===== src/rtl/jpeg_blk_sched.sv =====
// jpeg_blk_sched
//   Feeds 8x8 blocks from the Y/Cb/Cr component buffers into the shared
//   DCT -> zigzag -> quant -> entropy pipeline in MCU order. The supported
//   orders are 4:2:0 (Y,Y,Y,Y,Cb,Cr) and 4:4:4 (Y,Cb,Cr). Each block is a
//   64-cycle raster read burst tagged with its component id. A credit
//   counter bounds the number of blocks in flight, so the entropy coder
//   (the only stage that can stall) is never overrun.
//
// Parameters
//   CREDITS  max blocks between burst start and entropy completion (1..7)
//   MCU_W    width of the MCU count
//
// Ports
//   clk, rstn      clock, asynchronous active-low reset
//   start          frame start pulse (ignored unless idle)
//   abort          synchronous abort, overrides every other event
//   fmt_420        1: 4:2:0, 0: 4:4:4 (latched at start)
//   mcu_total      MCUs in the frame (latched at start)
//   blk_rdy[2:0]   per-component "full block available"
//   blk_ack[2:0]   one-cycle pulse in the final cycle of a burst
//   blk_done_in    credit return from the entropy coder
//   rd_en/rd_addr/rd_comp   component buffer read port
//   blk_start      first cycle of a burst (rd_addr == 0)
//   mcu_last_blk   burst belongs to the last block of an MCU
//   busy, done     activity flag and end-of-frame pulse
//   credit_err     sticky credit-return overflow flag
//   stall_cnt      arbitration stall cycles
//
// Build option
//   JPEG_BLK_SCHED_STALL_CNT_EN: when defined, stall_cnt counts ARB cycles
//   without a grant (saturating, cleared at start). When undefined, it is 0.

module jpeg_blk_sched #(
    parameter int CREDITS = 2,
    parameter int MCU_W   = 16
) (
    input  logic             clk,
    input  logic             rstn,
    input  logic             start,
    input  logic             abort,
    input  logic             fmt_420,
    input  logic [MCU_W-1:0] mcu_total,
    input  logic [2:0]       blk_rdy,
    output logic [2:0]       blk_ack,
    input  logic             blk_done_in,
    output logic             rd_en,
    output logic [5:0]       rd_addr,
    output logic [1:0]       rd_comp,
    output logic             blk_start,
    output logic             mcu_last_blk,
    output logic             busy,
    output logic             done,
    output logic             credit_err,
    output logic [15:0]      stall_cnt
);
    typedef enum logic [1:0] {IDLE, ARB, BURST, DONE} state_t;

    localparam logic [2:0] CRED_MAX = 3'(CREDITS);

    state_t           state, state_nxt;
    logic             fmt_q;
    logic [MCU_W-1:0] total_q, mcu_cnt, mcu_cnt_inc;
    logic [2:0]       blk_idx, credit;
    logic [5:0]       addr;
    logic [1:0]       comp;
    logic             rdy_sel, last_idx, grant, frame_end, cred_dec, cred_inc;

    // Block slot -> component for the latched sampling format
    always_comb begin
        comp = 2'd0;
        if (fmt_q) begin
            if (blk_idx == 3'd4)      comp = 2'd1;
            else if (blk_idx == 3'd5) comp = 2'd2;
        end else begin
            comp = blk_idx[1:0];
        end
    end

    always_comb begin
        rdy_sel = 1'b0;
        case (comp)
            2'd0:    rdy_sel = blk_rdy[0];
            2'd1:    rdy_sel = blk_rdy[1];
            2'd2:    rdy_sel = blk_rdy[2];
            default: rdy_sel = 1'b0;
        endcase
    end

    assign last_idx    = fmt_q ? (blk_idx == 3'd5) : (blk_idx == 3'd2);
    assign mcu_cnt_inc = mcu_cnt + MCU_W'(1);
    // The slot is held until its own buffer is ready; later components are never promoted.
    assign grant       = (state == ARB) && rdy_sel && (credit != 3'd0);
    assign frame_end   = last_idx && (mcu_cnt_inc == total_q);
    assign cred_dec    = (state == BURST) && (addr == 6'd0);
    assign cred_inc    = blk_done_in;

    always_ff @(posedge clk or negedge rstn) begin
        if (!rstn) state <= IDLE;
        else       state <= state_nxt;
    end

    always_comb begin
        state_nxt    = state;
        rd_en        = 1'b0;
        rd_addr      = 6'd0;
        rd_comp      = 2'd0;
        blk_start    = 1'b0;
        blk_ack      = 3'b000;
        mcu_last_blk = 1'b0;
        busy         = 1'b0;
        case (state)
            IDLE: begin
                if (start) state_nxt = (mcu_total == '0) ? DONE : ARB;
            end
            ARB: begin
                busy = 1'b1;
                if (grant) state_nxt = BURST;
            end
            BURST: begin
                busy         = 1'b1;
                rd_en        = 1'b1;
                rd_addr      = addr;
                rd_comp      = comp;
                blk_start    = (addr == 6'd0);
                mcu_last_blk = last_idx;
                if (addr == 6'd63) begin
                    // An aborted block is not consumed, so it is not acknowledged
                    if (!abort) blk_ack = 3'b001 << comp;
                    state_nxt = frame_end ? DONE : ARB;
                end
            end
            DONE: begin
                busy      = 1'b1;
                state_nxt = IDLE;
            end
            default: state_nxt = IDLE;
        endcase
        if (abort) state_nxt = IDLE;
    end

    // done is registered: it pulses in the cycle after DONE, as the FSM re-enters IDLE
    always_ff @(posedge clk or negedge rstn) begin
        if (!rstn) begin
            fmt_q      <= 1'b0;
            total_q    <= '0;
            mcu_cnt    <= '0;
            blk_idx    <= 3'd0;
            addr       <= 6'd0;
            credit     <= CRED_MAX;
            credit_err <= 1'b0;
            done       <= 1'b0;
        end else if (abort) begin
            mcu_cnt <= '0;
            blk_idx <= 3'd0;
            addr    <= 6'd0;
            credit  <= CRED_MAX;
            done    <= 1'b0;
        end else begin
            done <= (state == DONE);
            if (state == IDLE && start) begin
                fmt_q      <= fmt_420;
                total_q    <= mcu_total;
                mcu_cnt    <= '0;
                blk_idx    <= 3'd0;
                credit_err <= 1'b0;
            end
            if (state == BURST) begin
                addr <= addr + 6'd1;
                if (addr == 6'd63) begin
                    if (last_idx) begin
                        blk_idx <= 3'd0;
                        mcu_cnt <= mcu_cnt_inc;
                    end else begin
                        blk_idx <= blk_idx + 3'd1;
                    end
                end
            end
            // A take and a return in the same cycle cancel out
            if (cred_inc && !cred_dec) begin
                if (credit == CRED_MAX) credit_err <= 1'b1;
                else                    credit     <= credit + 3'd1;
            end else if (cred_dec && !cred_inc) begin
                credit <= credit - 3'd1;
            end
        end
    end

`ifdef JPEG_BLK_SCHED_STALL_CNT_EN
    logic [15:0] stall_q;

    always_ff @(posedge clk or negedge rstn) begin
        if (!rstn) begin
            stall_q <= 16'h0;
        end else if (!abort) begin
            if (state == IDLE && start)
                stall_q <= 16'h0;
            else if (state == ARB && !grant && stall_q != 16'hFFFF)
                stall_q <= stall_q + 16'h1;
        end
    end

    assign stall_cnt = stall_q;
`else
    assign stall_cnt = 16'h0;
`endif

endmodule


===== config.mk =====
export PLATFORM = asap7
export DESIGN_NAME = jpeg_blk_sched
export DESIGN_NICKNAME = d
export VERILOG_FILES = /design/src/rtl/jpeg_blk_sched.sv
export SDC_FILE = /design/constraint.sdc
export NUM_CORES = 1
export LEC_CHECK = 0
export BUFFER_PORTS_ARGS = -buffer_cell BUFx4_ASAP7_75t_R
export CORE_UTILIZATION = 52
export CORNER = TC
export DETAILED_ROUTE_END_ITERATION = 8
export HOLD_SLACK_MARGIN = 12.0
export PLACE_DENSITY = 0.84
export SYNTH_ARGS = -nofsm -noshare
export SYNTH_HDL_FRONTEND = slang
export SYNTH_SLANG_ARGS = --single-unit

===== constraint.sdc =====
# times in ps, capacitances in fF
create_clock -name clk -period 370 [get_ports clk]
set_input_delay 74 -clock clk [delete_from_list [all_inputs] [get_ports clk]]
set_output_delay 74 -clock clk [all_outputs]
set_load 1 [all_outputs]

==> results of run 1 <==
-- final cells by class --
type | instances | area [um2]
repair buffers | 71 | 6.97
well taps | 70 | 2.04
clock buffers | 7 | 0.744
clock inverters | 1 | 0.102
inverters | 30 | 1.31
multi-input cells | 238 | 25.3
flip-flops and latches | 49 | 18.6
tie cells | 65 | 2.84
fillers | 452 | 32.4
-- per-stage QoR --
stage	util	total power, uW	setup TNS (ps)	cell area [um2]	instances
finish	0.641	340	-0.411	57.9	531
global route	0.641	351	-7.95	57.9	531
CTS	0.638	340	0	57.6	529
detailed placement	0.622	253	0	56.2	515
global placement	0.622	252	0	56.2	515
floorplan	-	232	0	50.7	416
-- how the worst max path moves through the flow --
stage / start / endpoint / slack, ps
floorplan: mcu_cnt[0] / state[1] / 0.5
global placement: mcu_cnt[4] / state[1] / 33
detailed placement: mcu_cnt[4] / state[1] / 29
CTS: state[1] / blk_ack[1] / 0.7
global route: addr[0] / blk_ack[1] / -8
finish: addr[0] / blk_ack[1] / -0.4
-- cell usage after synthesis, types with 2 or more instances --
| master | count |
|---|---|
| OR3x1 | 17 |
| OR5x1 | 6 |
| XOR2x2 | 6 |
| DFFASRHQNx1 | 49 |
| OR2x2 | 7 |
| OA21x2 | 14 |
| AO32x1 | 6 |
| INVx1 | 30 |
| OA211x2 | 2 |
| XNOR2x2 | 18 |
| AND4x1 | 3 |
| NOR2x2 | 2 |
| AND2x2 | 10 |
| OR4x1 | 7 |
| AND3x1 | 19 |
| BUFx2 | 31 |
| BUFx6f | 2 |
| OA222x2 | 2 |
| NOR2x1 | 28 |
| AND5x1 | 4 |
| NOR3x1 | 3 |
| MAJx2 | 2 |
| AO21x1 | 32 |
| NAND2x1 | 23 |
| AOI21x1 | 5 |
| OAI21x1 | 12 |
-- sequential cells by signal (all words and copies together), names as in the netlist, 2 cells and up --
| signal | count |
|---|---|
| mcu_cnt | 16 |
| total_q | 16 |
| addr | 6 |
| blk_idx | 3 |
| credit | 3 |
| state | 2 |
-- routing by layer --
| metal | up-vias | routed length, um | part of all wire | GRT usage |
|---|---|---|---|---|
| M1 | 1340 | - | - | - |
| M2 | 1926 | 322 | 0.33 | 0.203 |
| M3 | 283 | 495 | 0.51 | 0.188 |
| M4 | 46 | 118 | 0.12 | 0.0213 |
| M5 | 0 | 38 | 0.039 | 0.0239 |
| M6 | 0 | 0 | 0 | 0 |
| M7 | - | 0 | 0 | 0 |
-- placed cells by master, fill, tap and decap left out, types with 2 or more instances in the layout --
cell type	synthesis	layout
AND4x1	3	3
NOR2x2	2	3
XNOR2x2	18	18
NAND2x1	23	23
AO32x1	6	6
AO21x2	1	2
NOR2x1	28	27
OR5x1	6	6
OR4x1	7	7
AND3x1	19	19
MAJx2	2	2
BUFx2	31	5
NOR3x1	3	3
AO21x1	32	31
OA21x2	14	14
OR3x1	17	17
OAI21x1	12	12
AND5x1	4	4
BUFx3	0	29
AND2x2	10	10
BUFx6f	2	3
OA222x2	2	2
BUFx4	0	38
INVx1	30	30
TIELOx1	1	16
AOI21x1	5	5
TIEHIx1	1	49
XOR2x2	6	6
OR2x2	7	7
OA211x2	2	2
DFFASRHQNx1	49	49
-- power groups by stage --
| stage | registers (uW) | logic, uW | clock network [uW] |
|---|---|---|---|
| final | 141 | 111 | 88.1 |
| after global routing | 142 | 117 | 92.4 |
| after CTS | 141 | 110 | 89.0 |
| after detailed placement | 145 | 108 | 0 |
| after global placement | 145 | 107 | 0 |
| after floorplan | 142 | 89.6 | 0 |
-- cell families after synthesis --
group                      after synthesis  share of synthesized area
adders and majority gates                2                    0.00548
xor gates and xnor gates                25                     0.0840
DFF                                     49                      0.388
AOI/OAI and AO/OA                       80                      0.181
buffers and inverters                   64                     0.0831
other                                    2                    0.00183
and+or+nand+nor                        131                      0.257
-- what timing repair did --
item | CTS | global route
pin swaps | 2 | 3
gates resized for setup | 1 | 6
setup buffers | 6 | 2
endpoints found under the hold margin | 0 | 0
endpoints found under the setup margin | 4 | 4
==> impl_metrics.py, run 1 <==
metrics = {
    "pwr": {
        "clkPwrFrac": 0.259,
        "seqPwrFrac": 0.414,
        "p_sw_frac": 0.348,
        "comb_power_share": 0.327,
        "power_density_mw_per_mm2": 5870,
        "switching_power_uw": 118,
        "p_leak_uw": 0.0456,
        "peakVddDrop_uv": 2370,
        "p_int_uw": 221,
    },
    "setup_path": {
        "cp_cell_sequence": "OR4x1, OR5x1, NOR2x2, AND3x1, BUFx4f",
        "r2r_start": "mcu_cnt[4]",
        "rr_worst_depth": 7,
        "rrSetupSlack_ps": 16,
        "slowest_delay_ps": 70,
        "end_kind": "output pin",
        "start_kind": "register",
        "cp_top_family": "simple AND/OR/NAND/NOR gates",
        "required_ps": 296,
        "critical_path_buf_inv_count": 1,
        "path_max_fanout": 4,
        "crit_type": "register to output pin",
        "r2r_end": "state[1]",
        "cp_num_cells": 5,
        "crit_slowest_cell": "DFFASRHQNx1",
        "arrival_ps": 296,
    },
    "placement": {
        "numPortBuffers": 41,
        "gp_congestion": 0.571,
        "place_ws_ps": 28.5,
        "hpwl_um": 754,
    },
    "min_path": {
        "hold_class": "input port to asynchronous set/reset pin",
    },
    "drt": {
        "wirelength_um": 975,
        "drtAntennaViolNets": 0,
        "post_drt_wl_per_cell_um": 1.84,
        "via_count": 3595,
        "drt_iter0_drc": 89,
        "via_per_inst": 6.77,
        "first_pass_iters": 4,
        "drc": 0,
    },
    "clock_network": {
        "clock_latency_ps": 58,
        "htreeDepth": 2,
        "root_buffer": "BUFx2",
        "cts_tree": "done",
        "hold_buffers": 0,
        "clockBufferDepth": 2,
        "cts_buffers": 5,
        "clk_pin_slew_ps": 46,
        "cts.sinks": 49,
    },
    "die": {
        "die_y_um": 11.6,
        "ios": 58,
        "rows": 35,
        "die_area_um2": 135,
        "core_um2": 90.3,
        "initial_utilization": 0.530,
        "fp.dieW_um": 11.6,
    },
    "layout": {
        "drive_gt1_frac": 0.323,
        "area_delta_synth_final_pct": 20.9,
        "diodes": 0,
        "fin_nets": 485,
    },
    "grt": {
        "grt_pass1_wl_mm": 1.61,
        "grt_pass1_vias": 3425,
        "grt_max_degree": 50,
        "grtUsageTotal": 0.0893,
        "grt_overflow": 0,
    },
    "sta": {
        "relSlewSlack": 0.599,
        "hold_ws_ps": 23.7,
        "finalCritPeriodShare": 1.00,
        "hold_viol_final": 0,
        "slew_viol_final": 0,
        "final.min_clock_period_ps": 370,
        "worst_slack_ps": -0.411,
        "setup_viol": 1,
        "fmax_mhz": 2700,
        "worstMarginPinSlew_ps": 128,
        "rsz0062_at_grt": "yes",
        "skew_ps": 5.95,
    },
    "synth": {
        "yosys-top-cells-area": "DFFASRHQNx1 39%, XNOR2x2 6.0%, AO21x1 5.8%",
        "synth-main-ff-cell": "DFFASRHQNx1",
        "synth_top_area_share": 0.388,
        "synth-seq-cells": 49,
        "async_flop_share": 1.00,
        "syn-cell-area_um2": 47.9,
        "syn_inst": 353,
        "ys_warn_count": 1,
        "avgSynthCellArea_um2": 0.136,
        "ys_seq_area_frac": 0.388,
        "yosysUniqueCellTypes": 39,
        "synth_top_area_cell": "DFFASRHQNx1",
    },
    "run": {
        "drv_cap": 0,
    },
    "run_status": {
        "outcome": "finished, violations left",
        "violations": "negative setup slack",
    },
}
(Power assumes the default switching activity.)
==> inputs of run 2 (changes only) <==
--- a/config.mk
+++ b/config.mk
@@ -8,9 +8,10 @@
 export BUFFER_PORTS_ARGS = -buffer_cell BUFx4_ASAP7_75t_R
 export CORE_UTILIZATION = 52
 export CORNER = TC
+export CTS_CLUSTER_SIZE = 10
 export DETAILED_ROUTE_END_ITERATION = 8
 export HOLD_SLACK_MARGIN = 12.0
-export PLACE_DENSITY = 0.84
+export PLACE_DENSITY = 0.74
 export SYNTH_ARGS = -nofsm -noshare
 export SYNTH_HDL_FRONTEND = slang
 export SYNTH_SLANG_ARGS = --single-unit
==> impl_metrics.py, run 2 (same netlist as run 1, synthesis figures left out) <==
metrics = {
    "run_status": {
        "outcome": "completed",
    },
    "grt": {
        "grt_pass1_wl_mm": 1.55,
        "grt_overflow": 0,
        "grt_max_degree": 50,
        "grtUsageTotal": 0.0876,
        "grt_pass1_vias": 3284,
    },
    "layout": {
        "mostFrequentLayoutCells": "49 x DFFASRHQNx1, 49 x TIEHIx1, 38 x BUFx4",
        "fin_area_um2": 57.5,
        "reg_top3": "mcu_cnt: 16 flops, total_q: 16 flops, addr: 6 flops",
        "utilization": 0.636,
        "fin_nets": 483,
        "diodes": 0,
        "drive_gt1_frac": 0.320,
        "area_delta_synth_final_pct": 20.0,
    },
    "pwr": {
        "p_leak_uw": 0.0448,
        "power_density_mw_per_mm2": 5610,
        "peakVddDrop_uv": 2200,
        "power_uw": 323,
    },
    "placement": {
        "place_ws_ps": 25.7,
        "placed_area_um2": 56.1,
        "gp_congestion": 0.554,
        "hpwl_um": 723,
        "numPortBuffers": 41,
    },
    "sta": {
        "finalCritPeriodShare": 0.999,
        "slew_viol_final": 0,
        "hold_viol_final": 0,
        "rsz0062_at_grt": "yes",
        "final.min_clock_period_ps": 369,
        "worst_slack_ps": 0.508,
        "setup_viol": 0,
        "fmax_mhz": 2710,
        "relSlewSlack": 0.611,
        "skew_ps": 6.73,
        "hold_ws_ps": 25.4,
        "worstMarginPinSlew_ps": 124,
    },
    "die": {
        "initial_utilization": 0.530,
        "die_y_um": 11.6,
        "rows": 35,
        "ios": 58,
        "die_area_um2": 135,
        "core_um2": 90.3,
        "fp.dieW_um": 11.6,
    },
    "drt": {
        "post_drt_wl_per_cell_um": 1.79,
        "wirelength_um": 948,
        "first_pass_iters": 4,
        "drtAntennaViolNets": 0,
        "m2Wirelength_um": 349,
        "wl_m4_um": 102,
        "wl_m3_um": 467,
        "drt_iter0_drc": 75,
        "drc": 0,
        "via_count": 3550,
        "via_per_inst": 6.71,
    },
    "clock_network": {
        "cts_buffers": 5,
        "cts.sinks": 49,
        "htreeDepth": 2,
        "root_buffer": "BUFx2",
        "cts_tree": "done",
        "clk_pin_slew_ps": 50,
        "clock_latency_ps": 59,
        "clockBufferDepth": 2,
    },
    "setup_path": {
        "arrival_ps": 295,
        "crit_type": "register to output pin",
        "end_kind": "output pin",
        "required_ps": 296,
        "path_max_fanout": 4,
        "start_kind": "register",
    },
    "run": {
        "drv_cap": 0,
    },
    "min_path": {
        "hold_class": "input port to asynchronous set/reset pin",
    },
}
## run 2: cell types whose count changed in the layout (fill, tap and decap cells not counted), sizes merged
cell  before  now
BUF       78   74
INV       31   33
## run 2: repair_timing
item,in CTS,in global routing
cloned,0,0
setup buffers,5,2
gates resized for setup,4,3
hold buffers,0,0
setup endpoints to repair,4,4
pin swaps,3,1
## run 2: path summary, 6_finish.rpt
check                            from    endpoint  slack, ps  cells after the start
setup reg to reg           mcu_cnt[4]    state[1]         18                      7
hold / removal                   rstn  mcu_cnt[8]         25                      1
max in group asynchronous        rstn   credit[1]        278                      1
setup / recovery              addr[0]  blk_ack[1]        0.5                      5
min in group clk              fmt_420       fmt_q         34                      2
hold reg to reg            credit_err  credit_err         55                      1
## run 2: per-layer routing
metal	part of all wire	track usage
M2	0.37	0.209
M3	0.49	0.175
M4	0.11	0.0251
M5	0.031	0.0196
M6	0	0
M7	0	0
## run 2: cell type report
type,instances,area (um2)
tap,70,2.04
inverter,30,1.31
clock inverter,3,0.262
tie,65,2.84
fill,504,32.8
multi-input combinational,238,25.3
clock buffer,5,0.365
sequential,49,18.6
timing repair buffer,69,6.74
## run 2: critical path, cell delays in order, from the launching register on
cell	delay, ps
DFFASRHQNx1	71
OR4x1	48
OR5x1	53
NOR2x2	18
AND3x1	28
BUFx4f	18
## run 2: report_power, final
group          internal [uW]  switching [uW]  leakage [uW]
combinational           60.2            48.6        0.0366
sequential               124            16.4       0.00757
clock                   18.3            54.8      0.000648
## run 2: stage by stage
step / TNS, ps / cells
after floorplan: 0 / 416
after global routing: -16.3 / 529
after global placement: 0 / 514
after detailed placement: 0 / 514
final: 0 / 529
after CTS: -2.02 / 527
==> inputs of run 3 (changes only) <==
--- a/config.mk
+++ b/config.mk
@@ -15,3 +15,4 @@
 export SYNTH_ARGS = -nofsm -noshare
 export SYNTH_HDL_FRONTEND = slang
 export SYNTH_SLANG_ARGS = --single-unit
+export TNS_END_PERCENT = 30
==> constraint.sdc (replaced) <==
# times in ps, capacitances in fF
create_clock -name clk -period 370 [get_ports clk]
set_input_delay 0 -clock clk [delete_from_list [all_inputs] [get_ports clk]]
set_output_delay 0 -clock clk [all_outputs]
set_load 1 [all_outputs]
==> impl_metrics.py, run 3 (same netlist as run 1, synthesis figures left out) <==
metrics = {
    "run_status": {
        "outcome": "completed",
    },
    "die": {
        "initial_utilization": 0.530,
        "core_um2": 90.3,
        "die_y_um": 11.6,
        "fp.dieW_um": 11.6,
        "die_area_um2": 135,
        "rows": 35,
        "ios": 58,
    },
    "layout": {
        "diodes": 0,
        "register_area_um2": 18.6,
        "multiInputGateArea_um2": 25.3,
        "final_common_cell": "BUFx2",
        "fin_nets": 554,
        "reg_top3": "mcu_cnt: 16 flops, total_q: 16 flops, addr: 6 flops",
        "area_delta_synth_final_pct": 30.8,
        "drive_gt1_frac": 0.408,
        "mostFrequentLayoutCells": "84 x BUFx2, 49 x DFFASRHQNx1, 49 x TIEHIx1",
        "fillCellCount": 476,
    },
    "clock_network": {
        "cts_buffers": 5,
        "root_buffer": "BUFx2",
        "cts.sinks": 49,
        "clk_pin_slew_ps": 51,
        "htreeDepth": 2,
        "clockBufferDepth": 2,
        "cts_tree": "done",
        "clock_latency_ps": 61,
        "post_cts_resized": 0,
    },
    "drt": {
        "drc": 0,
        "via_per_inst": 6.53,
        "wirelength_mm": 1.04,
        "post_drt_wl_per_cell_um": 1.74,
        "drtAntennaViolNets": 0,
        "m2Wirelength_um": 382,
        "wl_m3_um": 521,
        "wl_m4_um": 103,
        "drt_iter0_drc": 98,
        "first_pass_iters": 5,
        "via_count": 3919,
    },
    "sta": {
        "skew_ps": 7.03,
        "hold_ws_ps": 7.36,
        "relSlewSlack": 0.288,
        "fmax_mhz": 2810,
        "final.min_clock_period_ps": 356,
        "hold_viol_final": 0,
        "worstMarginPinSlew_ps": 228,
        "finalCritPeriodShare": 0.963,
        "fin_tns_setup_ps": 0,
        "setup_viol": 0,
        "rsz0062_at_grt": "no",
        "slew_viol_final": 0,
    },
    "pwr": {
        "peakVddDrop_uv": 2100,
        "power_density_mw_per_mm2": 5610,
        "p_leak_uw": 0.0486,
    },
    "grt": {
        "grt_overflow": 0,
        "grtUsageTotal": 0.0962,
        "grt_pass1_wl_mm": 1.71,
        "grt_pass1_vias": 3655,
        "grt_max_degree": 50,
    },
    "run": {
        "drv_cap": 0,
    },
    "setup_path": {
        "path_max_fanout": 5,
        "crit_type": "register to register",
        "start_kind": "register",
        "arrival_ps": 402,
        "required_ps": 416,
        "end_kind": "register",
    },
    "placement": {
        "gp_congestion": 0.568,
        "hpwl_um": 721,
        "numPortBuffers": 41,
    },
    "min_path": {
        "hold_class": "input port to asynchronous set/reset pin",
    },
}
[run 3: cell count changes in the layout (fill, tap and decap cells not counted), moves of 2 or more]
| cell | before | now |
|---|---|---|
| BUFx2 | 5 | 84 |
| BUFx3 | 28 | 19 |
| BUFx4 | 38 | 41 |
| INVx3 | 2 | 0 |
[run 3: what timing repair did]
item	in CTS	in global routing
hold endpoints to repair	81	0
setup buffers	0	0
hold buffers	79	0
[run 3: path summary, 6_finish.rpt]
path	startpoint	end	slack, ps	cells after the start
setup reg to reg	mcu_cnt[2]	state[1]	14	7
max in group asynchronous	rstn	credit[1]	265	3
min in group clk	abort	blk_idx[1]	14	5
hold reg to reg	credit_err	credit_err	58	1
hold / removal	rstn	mcu_cnt[9]	7	3
setup / recovery	mcu_cnt[2]	state[1]	14	7
[run 3: area by class of cell]
| type | instances | share of cell area |
|---|---|---|
| Multi-Input combinational cell | 238 | 0.403 |
| Clock inverter | 3 | 0.00814 |
| Tap cell | 70 | 0.0326 |
| Sequential cell | 49 | 0.296 |
| Tie cell | 65 | 0.0454 |
| Clock buffer | 5 | 0.00582 |
| Inverter | 30 | 0.0209 |
| Timing Repair Buffer | 140 | 0.188 |
[run 3: metal layers]
layer  up-vias  GRT usage  part of all wire
M7           -          0                 0
M6           0          0                 0
M5           0     0.0251             0.035
M4          42     0.0228             0.099
M3         257      0.198              0.50
M2        2142      0.224              0.37
M1        1478          -                 -
[run 3: power breakdown]
part	switching, uW	internal [uW]	total (uW)
Sequential	17.4	124	142
Combinational	54.8	77.2	132
Clock	58.2	19.4	77.6
Total	131	221	351
[run 3: per-stage QoR]
step | utilization | setup WS, ps | total power [uW] | cells | instance area (um2)
global route | 0.694 | 5.55 | 363 | 600 | 62.7
finish | 0.694 | 13.6 | 351 | 600 | 62.7
detailed placement | 0.620 | 27.8 | 252 | 513 | 56.0
floorplan | - | 0.472 | 232 | 416 | 50.7
CTS | 0.694 | 16.1 | 350 | 600 | 62.7
global placement | 0.620 | 32.3 | 252 | 513 | 56.0
[run 3: worst max-delay path: stages, from the launching register on]
cell and delay [ps]:
DFFASRHQNx1 70, OR5x1 61, OR4x1 53, OR3x2 50, NOR2x2 18, XNOR2x2 26, AND5x1 41, AO21x2 21
